`src/rtl/stc_pkg.sv`:
```
// Shared types and helpers for the spike-time-coding pipeline.
// Holds the encoder state enum and the spike validity check used by pulse_encoder.
package stc_pkg;

  typedef enum logic [1:0] {
    IDLE  = 2'd0,
    RUN   = 2'd1,
    DRAIN = 2'd2
  } enc_state_e;

  // A spike at time t occupying span phases is representable only if it ends
  // inside the gamma cycle; anything later is treated as "infinity" (no spike).
  function automatic logic spike_fits(input int unsigned t,
                                      input int unsigned span,
                                      input int unsigned gamma_w);
    return (t + span) <= gamma_w;
  endfunction

endpackage

```
`src/rtl/pulse_encoder_if.sv`:
```
// Spike-time input handshake for pulse_encoder.
//   in_valid : producer offers in_value
//   in_value : spike time t for a future gamma cycle
//   in_ready : encoder accepts in_value this cycle (transfer = valid && ready)
interface pulse_encoder_if #(
  parameter int unsigned VAL_W = 5
);

  logic             in_valid;
  logic [VAL_W-1:0] in_value;
  logic             in_ready;

  modport master (
    output in_valid,
    output in_value,
    input  in_ready
  );

  modport slave (
    input  in_valid,
    input  in_value,
    output in_ready
  );

endinterface

```
`src/rtl/pulse_encoder_gamma_counter.sv`:
```
// Gamma-cycle phase counter: counts 0..GAMMA_CYCLE_WIDTH-1 while running,
// holds 0 when stopped, and strobes gamma_start_o on every phase-0 cycle.
//   aclk, grst      : clock, asynchronous active-high reset
//   run_i           : encoder is running (RUN or DRAIN) this cycle
//   run_nxt_i       : encoder will be running next cycle
//   phase_o         : registered phase index
//   gamma_start_o   : registered phase-0 strobe
//   wrap_c_o        : combinational, last phase of a running gamma cycle
//   phase_nxt_c_o   : combinational, phase value for the next cycle
module gamma_counter #(
  parameter int unsigned GAMMA_CYCLE_WIDTH = 16,
  parameter int unsigned PH_W              = 4
) (
  input  logic            aclk,
  input  logic            grst,
  input  logic            run_i,
  input  logic            run_nxt_i,
  output logic [PH_W-1:0] phase_o,
  output logic            gamma_start_o,
  output logic            wrap_c_o,
  output logic [PH_W-1:0] phase_nxt_c_o
);

  localparam logic [PH_W-1:0] LAST_PHASE = PH_W'(GAMMA_CYCLE_WIDTH - 1);

  logic [PH_W-1:0] phase_q, phase_d;
  logic            gstart_q, gstart_d;
  logic            wrap_c;

  // Next phase: advance while running, restart at 0 on wrap, start, or stop.
  always_comb begin
    wrap_c   = run_i && (phase_q == LAST_PHASE);
    phase_d  = '0;
    if (run_i && run_nxt_i && !wrap_c) begin
      phase_d = phase_q + PH_W'(1);
    end
    gstart_d = run_nxt_i && (phase_d == '0);
  end

  always_ff @(posedge aclk or posedge grst) begin
    if (grst) begin
      phase_q  <= '0;
      gstart_q <= 1'b0;
    end else begin
      phase_q  <= phase_d;
      gstart_q <= gstart_d;
    end
  end

  assign phase_o       = phase_q;
  assign gamma_start_o = gstart_q;
  assign wrap_c_o      = wrap_c;
  assign phase_nxt_c_o = phase_d;

endmodule

```
`src/rtl/pulse_encoder.sv`:
```
// Temporal spike encoder: turns a spike time t into a pulse on y during the
// gamma cycle after the one in which t was accepted.
//   aclk, grst   : clock, asynchronous active-high reset
//   en           : run request (1 = generate gamma cycles)
//   in_if        : slave handshake carrying spike time t (in_valid/in_value/in_ready)
//   y            : registered encoded spike
//   gamma_start  : registered phase-0 strobe (downstream latch reset)
//   gamma_phase  : current phase 0..GAMMA_CYCLE_WIDTH-1
// Build option: define ENC_EDGE_MODE_EN for step encoding (y rises at t and
// stays high to the end of the gamma cycle); otherwise y is a PULSE_WIDTH pulse.
module pulse_encoder
  import stc_pkg::*;
#(
  parameter  int unsigned GAMMA_CYCLE_WIDTH = 16,
  parameter  int unsigned PULSE_WIDTH       = 8,
  localparam int unsigned VAL_W             = $clog2(GAMMA_CYCLE_WIDTH) + 1
) (
  input  logic             aclk,
  input  logic             grst,
  input  logic             en,
  pulse_encoder_if.slave   in_if,
  output logic             y,
  output logic             gamma_start,
  output logic [VAL_W-2:0] gamma_phase
);

  localparam int unsigned PH_W = VAL_W - 1;
  localparam logic [PH_W-1:0] LAST_PHASE = PH_W'(GAMMA_CYCLE_WIDTH - 1);

`ifdef ENC_EDGE_MODE_EN
  // A step only needs its first phase inside the cycle.
  localparam int unsigned SPAN = 1;
`else
  localparam int unsigned SPAN = PULSE_WIDTH;
`endif

  enc_state_e       state_q, state_d;
  logic             pend_v_q, pend_v_d;
  logic [VAL_W-1:0] pend_val_q, pend_val_d;
  logic             act_v_q, act_v_d;
  logic [VAL_W-1:0] act_val_q, act_val_d;
  logic             y_q, y_d;
  logic             in_ready_q, in_ready_d;

  logic             wrap_c;
  logic             xfer_c;
  logic [PH_W-1:0]  phase_nxt_c;
  logic [PH_W-1:0]  phase_c;
  logic             gstart_c;
  logic [31:0]      ph_c, t_c;
  logic             in_win_c;

  gamma_counter #(
    .GAMMA_CYCLE_WIDTH (GAMMA_CYCLE_WIDTH),
    .PH_W              (PH_W)
  ) u_gamma_counter (
    .aclk          (aclk),
    .grst          (grst),
    .run_i         (state_q != IDLE),
    .run_nxt_i     (state_d != IDLE),
    .phase_o       (phase_c),
    .gamma_start_o (gstart_c),
    .wrap_c_o      (wrap_c),
    .phase_nxt_c_o (phase_nxt_c)
  );

  assign xfer_c = in_if.in_valid && in_ready_q;

  // Next state, pending/active registers and registered outputs.
  always_comb begin
    state_d    = state_q;
    pend_v_d   = pend_v_q;
    pend_val_d = pend_val_q;
    act_v_d    = act_v_q;
    act_val_d  = act_val_q;
    ph_c       = '0;
    t_c        = '0;
    in_win_c   = 1'b0;
    y_d        = 1'b0;
    in_ready_d = 1'b1;

    unique case (state_q)
      IDLE:    if (en) state_d = RUN;
      RUN:     if (!en) state_d = DRAIN;
      DRAIN: begin
        if (en) begin
          state_d = RUN;
        end else if (wrap_c) begin
          state_d = IDLE;
        end
      end
      default: state_d = IDLE;
    endcase

    // Only a wrap taken in RUN promotes pending; any DRAIN wrap (even one that
    // resumes RUN) just closes the cycle with no spike queued for the next one.
    if (wrap_c) begin
      if (state_q == RUN) begin
        act_v_d   = pend_v_q && spike_fits(32'(pend_val_q), SPAN, GAMMA_CYCLE_WIDTH);
        act_val_d = pend_val_q;
        pend_v_d  = 1'b0;
      end else begin
        act_v_d   = 1'b0;
      end
    end

    // A transfer lands after the promotion, so it waits a full gamma cycle.
    if (xfer_c) begin
      pend_v_d   = 1'b1;
      pend_val_d = in_if.in_value;
    end

    // y is decided from next-cycle phase/active so it changes only at the edge.
    ph_c = 32'(phase_nxt_c);
    t_c  = 32'(act_val_d);
`ifdef ENC_EDGE_MODE_EN
    in_win_c = (ph_c >= t_c);
`else
    in_win_c = (ph_c >= t_c) && (ph_c < (t_c + 32'(PULSE_WIDTH)));
`endif
    y_d = act_v_d && (state_d != IDLE) && in_win_c;

    // Ready next cycle if pending is free or that cycle is a RUN wrap.
    in_ready_d = !pend_v_d || ((state_d == RUN) && (phase_nxt_c == LAST_PHASE));
  end

  always_ff @(posedge aclk or posedge grst) begin
    if (grst) begin
      state_q    <= IDLE;
      pend_v_q   <= 1'b0;
      pend_val_q <= '0;
      act_v_q    <= 1'b0;
      act_val_q  <= '0;
      y_q        <= 1'b0;
      in_ready_q <= 1'b1;
    end else begin
      state_q    <= state_d;
      pend_v_q   <= pend_v_d;
      pend_val_q <= pend_val_d;
      act_v_q    <= act_v_d;
      act_val_q  <= act_val_d;
      y_q        <= y_d;
      in_ready_q <= in_ready_d;
    end
  end

  assign in_if.in_ready = in_ready_q;
  assign y              = y_q;
  assign gamma_start    = gstart_c;
  assign gamma_phase    = phase_c;

endmodule

```
`src/flat_wrapper.sv`:
```
// flat-port wrapper written by rule: the top's interface ports become plain ports
module pulse_encoder_flat import stc_pkg::*;
#(
  parameter  int unsigned GAMMA_CYCLE_WIDTH = 16,
  parameter  int unsigned PULSE_WIDTH       = 8,
  localparam int unsigned VAL_W             = $clog2(GAMMA_CYCLE_WIDTH) + 1
)
  (aclk, grst, en, y, gamma_start, gamma_phase, in_if_in_valid, in_if_in_value, in_if_in_ready);
  pulse_encoder_if #(.VAL_W(($clog2((16)) + 1))) in_if_i ();
  input  logic aclk;
  input  logic grst;
  input  logic en;
  output logic y;
  output logic gamma_start;
  output logic [VAL_W-2:0] gamma_phase;
  input wire logic [$bits(in_if_i.in_valid)-1:0] in_if_in_valid;
  input wire logic [$bits(in_if_i.in_value)-1:0] in_if_in_value;
  output wire logic [$bits(in_if_i.in_ready)-1:0] in_if_in_ready;
  assign in_if_i.in_valid = in_if_in_valid;
  assign in_if_i.in_value = in_if_in_value;
  assign in_if_in_ready = in_if_i.in_ready;
  pulse_encoder #(.GAMMA_CYCLE_WIDTH(GAMMA_CYCLE_WIDTH), .PULSE_WIDTH(PULSE_WIDTH)) u_core (.aclk(aclk), .grst(grst), .en(en), .in_if(in_if_i), .y(y), .gamma_start(gamma_start), .gamma_phase(gamma_phase));
endmodule
```
`config.mk`:
```
export PLATFORM = ihp-sg13g2
export DESIGN_NAME = pulse_encoder_flat
export DESIGN_NICKNAME = d
export VERILOG_FILES = /design/src/rtl/stc_pkg.sv /design/src/rtl/pulse_encoder_if.sv /design/src/rtl/pulse_encoder_gamma_counter.sv /design/src/rtl/pulse_encoder.sv /design/src/flat_wrapper.sv
export SDC_FILE = /design/constraint.sdc
export NUM_CORES = 1
export LEC_CHECK = 0
export BUFFER_PORTS_ARGS = -buffer_cell sg13g2_buf_1
export CORE_MARGIN = 20
export CORE_UTILIZATION = 25
export DETAILED_ROUTE_END_ITERATION = 6
export PLACE_DENSITY = 0.53
export SETUP_SLACK_MARGIN = 0.02
export SYNTH_ARGS = -nofsm -noshare
export SYNTH_HDL_FRONTEND = slang
export SYNTH_SLANG_ARGS = --single-unit
```
`constraint.sdc`:
```
create_clock -name aclk -period 1.4 [get_ports aclk]
set_input_delay 0.21 -clock aclk [delete_from_list [all_inputs] [get_ports aclk]]
set_output_delay 0.21 -clock aclk [all_outputs]
set_load 0.005 [all_outputs]
```
==> results of run 1 <==
synth_stat cells:
| library cell | n |
|---|---|
| sg13g2_a21o_1 | 1 |
| sg13g2_and2_1 | 2 |
| sg13g2_mux2_1 | 11 |
| sg13g2_xnor2_1 | 2 |
| sg13g2_nand2b_1 | 4 |
| sg13g2_nand3b_1 | 2 |
| sg13g2_or2_1 | 1 |
| sg13g2_inv_1 | 7 |
| sg13g2_buf_4 | 1 |
| sg13g2_nor2b_1 | 2 |
| sg13g2_or4_1 | 2 |
| sg13g2_nand2_1 | 5 |
| sg13g2_a22oi_1 | 1 |
| sg13g2_dfrbpq_1 | 21 |
| sg13g2_o21ai_1 | 6 |
| sg13g2_nand3_1 | 4 |
| sg13g2_buf_8 | 1 |
| sg13g2_or3_1 | 1 |
| sg13g2_nor2_1 | 4 |
| sg13g2_nand4_1 | 2 |
| sg13g2_nor2_2 | 1 |
| sg13g2_nor3_1 | 2 |
| sg13g2_a21oi_1 | 3 |
| sg13g2_buf_1 | 2 |
| sg13g2_xor2_1 | 3 |
timing repair:
action	CTS	global route
setup buffers	0	2
setup endpoints to repair	0	1
resized for setup	0	3
power by group:
group / switching, mW / total (mW) / internal [mW]
registers: 0.0398 / 0.953 / 0.913
clock network: 0.141 / 0.279 / 0.138
logic: 0.0750 / 0.152 / 0.0768
cell families (layout without fill, tap and decap cells):
group | count (synthesis) | after routing | share of synthesized area
compound gates | 11 | 11 | 0.0585
xor+xnor | 5 | 5 | 0.0404
buf+inv | 11 | 42 | 0.0505
flops | 21 | 21 | 0.572
mux | 11 | 11 | 0.111
simple gates | 32 | 32 | 0.168
metal layers:
| metal | routed length (µm) | vias to the layer above |
|---|---|---|
| Metal2 | 1510 | 329 |
| Metal3 | 1510 | 12 |
| Metal5 | 0 | - |
| Metal4 | 66 | 0 |
| Metal1 | - | 386 |
worst max-delay path, cell delays in order (launching register included):
cell	delay [ns]
sg13g2_dfrbpq_2	0.20
sg13g2_nand4_1	0.17
sg13g2_or2_2	0.21
sg13g2_mux2_1	0.17
sg13g2_a22oi_1	0.08
sg13g2_a21oi_1	0.10
sg13g2_mux2_1	0.18
sg13g2_nor2_2	0.04
flip-flops by register name, summed over array words and instances (netlist names):
register	count
u_core.pend_v_q	1
u_core.in_if.in_ready	1
u_core.pend_val_q	5
u_core.act_v_q	1
u_core.u_gamma_counter.phase_o	4
u_core.u_gamma_counter.gamma_start_o	1
u_core.y	1
u_core.state_q	2
u_core.act_val_q	5
metrics by stage:
stage	instances	instance area, µm²	util
floorplan	91	1800	-
global placement	112	1930	0.287
detailed placement	112	1930	0.287
CTS	120	2020	0.301
global route	122	2040	0.304
finish	122	2040	0.304
layout make-up:
class	instances	area share
flip-flops and latches	21	0.507
multi-input cells	59	0.334
repair buffers	27	0.0963
clock buffers	5	0.0357
inverters	7	0.0187
clock inverters	3	0.00802
worst max path at each step:
stage,start,to,slack [ns],cells past startpoint
4_1_cts,u_core.u_gamma_counter.phase_o[3],u_core.y,0.06,7
5_1_grt,u_core.u_gamma_counter.phase_o[3],u_core.y,0.03,7
3_3_place_gp,u_core.u_gamma_counter.phase_o[2],u_core.y,0.12,7
2_1_floorplan,u_core.u_gamma_counter.phase_o[0],u_core.y,0.06,9
3_5_place_dp,u_core.u_gamma_counter.phase_o[3],u_core.y,0.08,7
6_report,u_core.u_gamma_counter.phase_o[3],u_core.y,0.13,7
==> impl_summary.md, run 1 <==
Clock network
Counting every sink on the clock net gives 21. The clock transition at the registers of the reported paths is 0.04 ns. The number of buffers created by CTS is 5. Counting along the longest clock path gives a buffer depth of 2. TritonCTS built the clock tree.

Buffers inserted to repair hold after CTS numbered 0. The maximum level of the CTS H-tree is 2. The clock network latency to the later pin of the worst-skew pair is approximately 0.19 ns. The tree is rooted in a sg13g2_buf_4.

Final layout
The multi-input logic area is ~680 µm². Across the whole layout, storage elements account for 1030 µm². The layout net count is 130. The number of diodes is 0. Relative to the synthesized area, the layout overhead comes to 13.2%. The fill cell instance count of the final layout is 456.

Leaving out fill and tap cells, the most frequent cell in the layout is sg13g2_buf_1. In the layout the commonest cells are 27 x sg13g2_buf_1, 19 x sg13g2_dfrbpq_1, 11 x sg13g2_mux2_1. In the final layout, the share of cells above drive strength 1 is 0.0738.

Global route
The highest-utilization routing layer at the global route stage is Metal2. The via count of the first global-routing pass is 748. Entering global routing, the biggest net connects 9 pins. In the global route stage, Metal2 resource usage came out at 0.0632.

The sum of overflow across all layers after global routing is 0. In the global route stage, Metal4 resource usage came out at 0. The first global-routing pass estimated between 4 and 5 mm of wire.

The Metal3 usage is 0.0528. The initial antenna violation count was 0. Across every metal layer, demand over resource in global routing totals 0.0288.

Synth
The post-synthesis cell area is 1800 µm². The register area share after synthesis is 0.572. In this run, distinct cell masters in the synthesized netlist total 25. For this run, the number of Yosys warnings is 1. The synthesized instance count is 91. A synthesized cell averages 19.8 µm². The synthesized net count is 100. The cell accounting for the most synthesized area is sg13g2_dfrbpq_1. By area the synthesized netlist is led by sg13g2_dfrbpq_1 57%, sg13g2_mux2_1 11%, sg13g2_o21ai_1 3.0%.

The register bit count reported by yosys is 21. Of the post-synthesis cell area, the dominant cell type holds 0.572.

Routing
The number of vias after detailed routing is between 700 and 800. The count of nets left with antenna violations once routing finished came out at 0. The per-cell via count in the routed design is approximately 6.0. After detailed routing, the average wire length per cell comes to 25.3 µm. The total wire length is 3.09 mm. The first detailed-routing pass took 4 iterations. The count of routing violations after the opening detailed-route iteration is 20. The post-detailed-route DRC marker count is 0.

Timing
The minimum hold slack is ~0.2 ns. The setup slack of the critical path after layout is 0.133 ns. The summed negative setup slack over all endpoints is 0 ns.

The upper clock frequency limit is around 800 MHz. Setup violations remaining at the end of the flow were counted as 0. The slew at the pin closest to its max-slew limit is between 0.3 and 0.4 ns.

The number of max-fanout violations in the final report is 0. The worst clock skew is 0.00527 ns. The final hold violation count is 0. The worst path in the final design needs a cycle of 1.27 ns, including I/O delays and setup. The worst pin sits at a relative slew slack of 0.874. Setup repair after global routing left no endpoint under its margin. In the finished design, the share of the clock period the worst path needs comes to 0.905. The number of pins with negative max-slew slack in the final report was 0.

Setup path
The arrival time at the worst endpoint is 1.34 ns. The endpoint identified for the worst register-to-register timing path is u_core.y. For the worst setup path, the data required time is 1.48 ns. The startpoint type of the worst setup path is a flip-flop. The worst reg2reg path depth is 7. The startpoint identified for the worst register-to-register timing path is u_core.u_gamma_counter.phase_o[3].

In this run the worst path has a maximum fanout of 5. The category of the critical setup timing path is flip-flop to flip-flop. The nature of the critical path endpoint is a flip-flop. Setup slack on the worst reg-to-reg path comes out at 0.13 ns.

Run status
The flow ran to the end, and the final reports show no timing, DRC or antenna violations.

Flow run
Max-cap violations in this run came to 0.

Die
Measured along the y axis, the die boundary spans 125 µm. The floorplan has 21 rows. In this run the horizontal extent of the chip is 125 µm. The number of tap cells inserted is 0.

The core region is 6710 µm². 16 I/O pins were placed. The floorplan step defined a die boundary enclosing around 16000 µm². The initial utilization of the core area, before any placement, comes to 0.268.

Power and ir drop
The completed layout was analyzed and its total power is 1.38 mW. The power density over the cells is slightly below 700 nW/µm². VDD sags by at most 0.00327 V.

The leakage power is 298 nW.

Min path
The destination of the worst hold path is u_core.pend_val_q[0]. The critical hold path startpoint is in_if_in_value[0]. The path category of the worst min-delay check is primary input to flip-flop. The cell count of the worst hold path is 2.

Placement
After legalization and detailed placement, the total HPWL measured 2.38 mm. In this run the tool buffered the top-level ports with 15 buffer cells. The worst slack at placement is 0.0754 ns.

At the end of routability-driven placement, the weighted congestion stood at 0.483.
(Power assumes the default switching activity.)
==> run 2, diff against run 1 <==
Settings changed: CELL_PAD_IN_SITES_DETAIL_PLACEMENT set to 1, CELL_PAD_IN_SITES_GLOBAL_PLACEMENT set to 1, PLACE_DENSITY 0.53 to 0.6.
==> run 2 against run 1 <==
  * Critical path depth unchanged
  * Register-to-register slack got worse by 0.02 ns
  * Sequential power barely moved
  * Total power rose by 0.33%
  * Critical path type unchanged
  * Flip-flop and latch count did not move
  * First-iteration DRC count rose by 15%
  * Core utilization rose by 0.68 points
  * Via count up 0.96%
  * Count of clock-buffer cells in the layout unchanged
  * Maximum frequency shrank 1.4%
==> impl_summary.md, run 2 (same netlist as run 1, synthesis figures left out) <==
Run status
Result of the run: finished, final reports clean (unchanged).

Global route
The initial antenna violation count is 0 (unchanged). The wire length of the first global-routing pass is 5.10 mm (was 4.86 mm). The via count of the first global-routing pass is 812 (was 748).

The total global-route track usage is 0.0305 (was 0.0288). The maximum number of pins on one net before global-route repair is 9 (unchanged). The sum of overflow across all layers after global routing was 0 (unchanged).

Die
The total core area came to 6710 µm² (unchanged). The die height is 125 µm (unchanged). The I/O pin total is 16 (unchanged). The die span in x is 125 µm (unchanged). The number of tap cells inserted is 0 (unchanged). The starting utilization of the core area is 0.268 (unchanged). The die area is 15600 µm² (unchanged). The count of standard-cell rows is 21 (unchanged).

Setup path
The startpoint type of the worst setup path is a flip-flop (unchanged). The largest fanout of any net on the critical path is 5 (unchanged). The longest individual stage delay on the worst path is 0.22 ns (was 0.21 ns). The cell seen most often among critical-path stages was sg13g2_mux2_1 (unchanged).

The worst flop-to-flop path startpoint is u_core.u_gamma_counter.phase_o[3] (unchanged). Ordered list of cells on the worst path: nand4_1 > or2_2 > mux2_1 > o21ai_1 > a21oi_1 > mux2_1 > nor2_2 (was nand4_1 > or2_2 > mux2_1 > a22oi_1 > a21oi_1 > mux2_1 > nor2_2). The number of buffer and inverter stages on the critical path is 0 (unchanged). The cell family with the largest share of critical-path delay is simple AND/OR/NAND/NOR gates (unchanged).

The category of the critical setup timing path is flip-flop to flip-flop (unchanged). The nature of the critical path endpoint is a flip-flop (unchanged). The worst path required time is 1.48 ns (about the same). The arrival time at the worst endpoint was 1.36 ns (was 1.34 ns). The slowest stage cell on the critical path is sg13g2_or2_2 (unchanged). The origin of the worst setup path is u_core.u_gamma_counter.phase_o[3] (unchanged).

Timing
The worst clock skew is 0.00263 ns (was 0.00527 ns). The number of max-fanout violations in the final report is 0 (unchanged). The summed negative setup slack over all endpoints came to 0 ns (unchanged).

The portion of the clock cycle consumed by the worst path in the final layout was 0.918 (was 0.905). RSZ-0062 raised after global routing: false (unchanged). The upper clock frequency limit is 778 MHz (was 789 MHz).

The post-route minimum period was 1.29 ns (was 1.27 ns). The final hold violation count is 0 (unchanged). The relative slew slack is 0.862 (was 0.874). The slew at the pin closest to its max-slew limit is 0.345 ns (was 0.316 ns). The setup violation total in the final timing report is 0 (unchanged). The number of pins with negative max-slew slack in the final report is 0 (unchanged).

Placement
The number of cells in the design after placement is 111 (was 112). The placed wire-length estimate came to 2.57 mm (was 2.38 mm). The global placement routability congestion is 0.483 (about the same).

The number of I/O port buffers came to 15 (unchanged).

Final layout
The area of all sequential standard cells is 1030 µm² (unchanged). The most common cell after layout, fill and taps aside is sg13g2_buf_1 (unchanged). The multi-input logic area is 680 µm² (unchanged). The layout cell share with drive strength beyond 1 is 0.0781 (was 0.0738). The signed area change from the synthesized netlist to the final layout was 15.7% (was 13.2%). The layout net count is 136 (was 130). The fill cell instance count of the final layout came to 501 (was 456). The number of diodes was 0 (unchanged). Commonest cells after routing, fill and taps aside: 32 x sg13g2_buf_1, 19 x sg13g2_dfrbpq_1, 11 x sg13g2_mux2_1 (was 27 x sg13g2_buf_1, 19 x sg13g2_dfrbpq_1, 11 x sg13g2_mux2_1). The filler-free cell count of the finished design is 128 (was 122).

Min path
The path category of the worst min-delay check was primary input to flip-flop (unchanged). The critical hold path startpoint is en (was in_if_in_value[0]).

Routing
The post-detailed-route DRC marker count is 0 (unchanged). The count of routing violations after the opening detailed-route iteration is 23 (was 20). The per-cell via count in the routed design is 5.73 (was 5.96). The remaining antenna violation count is 0 (unchanged). The first-pass detailed-route iteration total is 4 (unchanged). The routed length on Metal3 is 1.52 mm (was 1.51 mm).

The post-detailed-route wirelength per cell is 25.9 µm (was 25.3 µm). The total wire length came to 3.31 mm (was 3.09 mm). The number of vias after detailed routing was 734 (was 727). The post-route Metal2 wirelength is 1.78 mm (was 1.51 mm). The Metal4 wirelength from detailed routing is 8 µm (was 66 µm).

Clock network
The clock sink count is 21 (unchanged). The largest buffer count on any clock path is 2 (unchanged). The clock transition at the registers of the reported paths is 0.04 ns (about the same). The clock network latency to the later pin of the worst-skew pair was 0.19 ns (about the same). The root buffer cell is sg13g2_buf_4 (unchanged). The clock tree from TritonCTS is done (unchanged). The number of buffers created by CTS is 5 (unchanged). The maximum level of the CTS H-tree was 2 (unchanged).

Power and ir drop
The power density over the cells is 667 nW/µm² (was 680 nW/µm²). The worst supply voltage drop on vdd is 0.00197 V (was 0.00327 V). The leakage power came to 282 nW (was 298 nW).

Flow run
The count of maximum capacitance violations is 0 (unchanged).
run 2: stage by stage:
step / hold WS (ns) / instance area (µm²) / power (mW) / utilization / setup WS (ns)
finish: 0.202 / 2080 / 1.39 / 0.310 / 0.115
CTS: 0.200 / 2010 / 1.40 / 0.300 / 0.0232
detailed placement: 0.313 / 1920 / 1.12 / 0.287 / 0.0284
floorplan: 0.277 / 1800 / 1.06 / - / 0.0640
global route: 0.192 / 2080 / 1.45 / 0.310 / 0.0178
global placement: 0.312 / 1920 / 1.11 / 0.287 / 0.0793
run 2: layout make-up:
| type | instances | area share |
|---|---|---|
| inverters | 7 | 0.0183 |
| repair buffers | 33 | 0.116 |
| multi-input cells | 59 | 0.327 |
| clock inverters | 3 | 0.00785 |
| clock buffers | 5 | 0.0349 |
| flip-flops and latches | 21 | 0.496 |
run 2: path summary, 6_finish.rpt:
| path | endpoint | slack [ns] | cells after the start |
|---|---|---|---|
| max | u_core.y | 0.11 | 7 |
| min | u_core.u_gamma_counter.gamma_start_o | 0.20 | 3 |
| max reg2reg | u_core.y | 0.11 | 7 |
| min reg2reg | u_core.act_v_q | 0.32 | 2 |
| max in group asynchronous | u_core.u_gamma_counter.gamma_start_o | 0.75 | 3 |
| min in group asynchronous | u_core.pend_val_q[3] | 0.34 | 2 |
run 2: what timing repair did:
item                                    4_1_cts  5_1_grt
endpoints found under the setup margin        1        1
resized for setup                             1        2
hold buffers                                  0        0
setup buffers                                 0        9
pin swaps                                     0        3
run 2: worst min-delay path, stage by stage:
cell	delay (ns)
sg13g2_buf_1	0.07
sg13g2_nand2_1	0.04
sg13g2_o21ai_1	0.05
run 2: power breakdown:
| group | switching [mW] | internal (mW) |
|---|---|---|
| clock | 0.138 | 0.138 |
| sequential | 0.0433 | 0.913 |
| combinational | 0.0762 | 0.0790 |
run 2: routing by layer:
layer   part of all wire  track usage  up-vias
Metal5                 0            0        -
Metal2              0.54       0.0734      332
Metal3              0.46       0.0512        5
Metal4            0.0024            0        0
Metal1                 -            -      397
==> run 3, diff against run 2 <==
Settings changed: REMOVE_ABC_BUFFERS set to 1.
==> run 3 against run 2 <==
  * Combinational power fell by 10%
  * Count of clock-buffer cells in the layout unchanged
  * Total power down 0.23%
  * Die area stayed put
  * Highest routed layer unchanged
  * Via count is 2.2% lower
  * Global-route usage increased by 0.059 points
==> impl_summary.md, run 3 (same netlist as run 1, synthesis figures left out) <==
Run status
Result of the run: finished, final reports clean (unchanged).

Timing
The slew at the pin closest to its max-slew limit is 0.352 ns (was 0.345 ns). The post-route minimum period is 1.27 ns (was 1.29 ns). The relative slew slack is 0.860 (was 0.862). The setup slack of the critical path after layout is 0.126 ns (was 0.115 ns). RSZ-0062 raised after global routing: false (unchanged). The worst clock skew came to 0.00230 ns (was 0.00263 ns).

The number of max-fanout violations in the final report is 0 (unchanged). The summed negative setup slack over all endpoints was 0 ns (unchanged). The number of pins with negative max-slew slack in the final report is 0 (unchanged).

The final hold violation count is 0 (unchanged). The upper clock frequency limit is 785 MHz (was 778 MHz). The portion of the clock cycle consumed by the worst path in the final layout is 0.910 (was 0.918). The setup violation total in the final timing report came to 0 (unchanged).

Die
The count of standard-cell rows was 21 (unchanged). The total core area is 6710 µm² (unchanged). The starting utilization of the core area is 0.268 (unchanged). The number of tap cells inserted is 0 (unchanged). The die area was 15600 µm² (unchanged). The die height is 125 µm (unchanged). The die span in x is 125 µm (unchanged). The I/O pin total is 16 (unchanged).

Routing
The per-cell via count in the routed design was 5.98 (was 5.73). The total wire length is 3.21 mm (was 3.31 mm). The post-detailed-route wirelength per cell is 26.7 µm (was 25.9 µm). The post-detailed-route DRC marker count is 0 (unchanged). The first-pass detailed-route iteration total is 3 (was 4).

The remaining antenna violation count is 0 (unchanged). The count of routing violations after the opening detailed-route iteration is 35 (was 23). The number of vias after detailed routing is 718 (was 734).

Placement
The standard cell area after detailed placement is 1920 µm² (unchanged). The placed wire-length estimate is 2.57 mm (about the same). The number of I/O port buffers is 15 (unchanged).

The worst slack at placement is 0.0697 ns (was 0.0284 ns). The global placement routability congestion is 0.477 (was 0.483).

Clock network
The clock transition at the registers of the reported paths was 0.04 ns (about the same). The quantity of hold-fixing buffers added after cts is 0 (unchanged). The largest buffer count on any clock path is 2 (unchanged). The root buffer cell is sg13g2_buf_4 (unchanged). The clock sink count came to 21 (unchanged). The maximum level of the CTS H-tree is 2 (unchanged). The clock tree from TritonCTS is done (unchanged). The clock network latency to the later pin of the worst-skew pair is 0.19 ns (about the same). The number of buffers created by CTS is 5 (unchanged).

Setup path
The category of the critical setup timing path is flip-flop to flip-flop (unchanged). The cell seen most often among critical-path stages is sg13g2_mux2_1 (unchanged). The longest individual stage delay on the worst path is 0.22 ns (about the same).

Ordered list of cells on the worst path: nand4_1 > or2_2 > mux2_1 > a22oi_1 > a21oi_2 > mux2_1 > nor2_2 (was nand4_1 > or2_2 > mux2_1 > o21ai_1 > a21oi_1 > mux2_1 > nor2_2). The nature of the critical path endpoint is a flip-flop (unchanged). The cell family with the largest share of critical-path delay was simple AND/OR/NAND/NOR gates (unchanged). The startpoint type of the worst setup path is a flip-flop (unchanged). The slowest stage cell on the critical path was sg13g2_dfrbpq_2 (was sg13g2_or2_2). The arrival time at the worst endpoint is 1.35 ns (was 1.36 ns). The number of buffer and inverter stages on the critical path came to 0 (unchanged). The worst path required time was 1.48 ns (about the same).

The largest fanout of any net on the critical path is 6 (was 5).

Final layout
The most common cell after layout, fill and taps aside is sg13g2_buf_1 (unchanged). The signed area change from the synthesized netlist to the final layout is 13.0% (was 15.7%). The cell area after layout is 2030 µm² (was 2080 µm²).

The fill cell instance count of the final layout is 490 (was 501). The number of diodes is 0 (unchanged). The layout cell share with drive strength beyond 1 is 0.108 (was 0.0781). The layout net count is 128 (was 136). Commonest cells after routing, fill and taps aside: 24 x sg13g2_buf_1, 17 x sg13g2_dfrbpq_1, 11 x sg13g2_mux2_1 (was 32 x sg13g2_buf_1, 19 x sg13g2_dfrbpq_1, 11 x sg13g2_mux2_1).

Global route
The maximum number of pins on one net before global-route repair is 9 (unchanged). The sum of overflow across all layers after global routing was 0 (unchanged). The initial antenna violation count was 0 (unchanged). The total global-route track usage was 0.0311 (was 0.0305). The via count of the first global-routing pass was 768 (was 812). The wire length of the first global-routing pass is 5.19 mm (was 5.10 mm).

Power and ir drop
The power density over the cells is 681 nW/µm² (was 667 nW/µm²). The leakage power was 288 nW (was 282 nW). The worst supply voltage drop on vdd came to 0.00341 V (was 0.00197 V). The final total power is 1.38 mW (was 1.39 mW).

Min path
The path category of the worst min-delay check was primary input to flip-flop (unchanged).

Flow run
The count of maximum capacitance violations was 0 (unchanged).
-- run 3: changes by cell type in the layout (fill, tap and decap cells not counted), sizes merged --
| cell | delta |
|---|---|
| buf | -8 |
-- run 3: what timing repair did --
action	in CTS	in global routing
setup endpoints to repair	0	1
resized for setup	0	6
setup buffers	0	1
-- run 3: final cells by class --
type                       instances  area [µm²]  share of cell area
multi-input combinational         59         686               0.337
inverter                           7        38.1              0.0187
clock inverter                     3        16.3             0.00804
clock buffer                       5        72.6              0.0357
timing repair buffer              25         183              0.0902
sequential                        21        1040               0.510
-- run 3: routing by layer --
metal,wire [µm],track usage
Metal4,3,0
Metal3,1480,0.0501
Metal2,1720,0.0777
Metal5,0,0
-- run 3: worst paths after layout --
path                                              startpoint                   end  slack [ns]  depth (start not counted)
max                        u_core.u_gamma_counter.phase_o[0]              u_core.y        0.13                          7
min                                        in_if_in_value[3]  u_core.pend_val_q[3]        0.20                          2
max reg2reg                u_core.u_gamma_counter.phase_o[0]              u_core.y        0.13                          7
min reg2reg                                   u_core.act_v_q        u_core.act_v_q        0.31                          2
max in group asynchronous                               grst        u_core.act_v_q        0.81                          3
min in group asynchronous                               grst  u_core.pend_val_q[1]        0.29                          2
-- run 3: worst register-to-register path: stages (launching register included) --
cell	delay (ns)
sg13g2_dfrbpq_2	0.22
sg13g2_nand4_1	0.17
sg13g2_or2_2	0.20
sg13g2_mux2_1	0.17
sg13g2_a22oi_1	0.09
sg13g2_a21oi_2	0.09
sg13g2_mux2_1	0.17
sg13g2_nor2_2	0.04
-- run 3: power breakdown --
part | switching [mW] | internal [mW]
Combinational | 0.0646 | 0.0745
Sequential | 0.0542 | 0.916
Clock | 0.137 | 0.138
Total | 0.256 | 1.13
-- run 3: through the flow --
step / hold WS [ns] / util / std cells
final: 0.202 / 0.303 / 120
after global routing: 0.191 / 0.303 / 120
after CTS: 0.197 / 0.300 / 119
after detailed placement: 0.296 / 0.287 / 111
after global placement: 0.300 / 0.287 / 111
after floorplan: 0.277 / - / 87
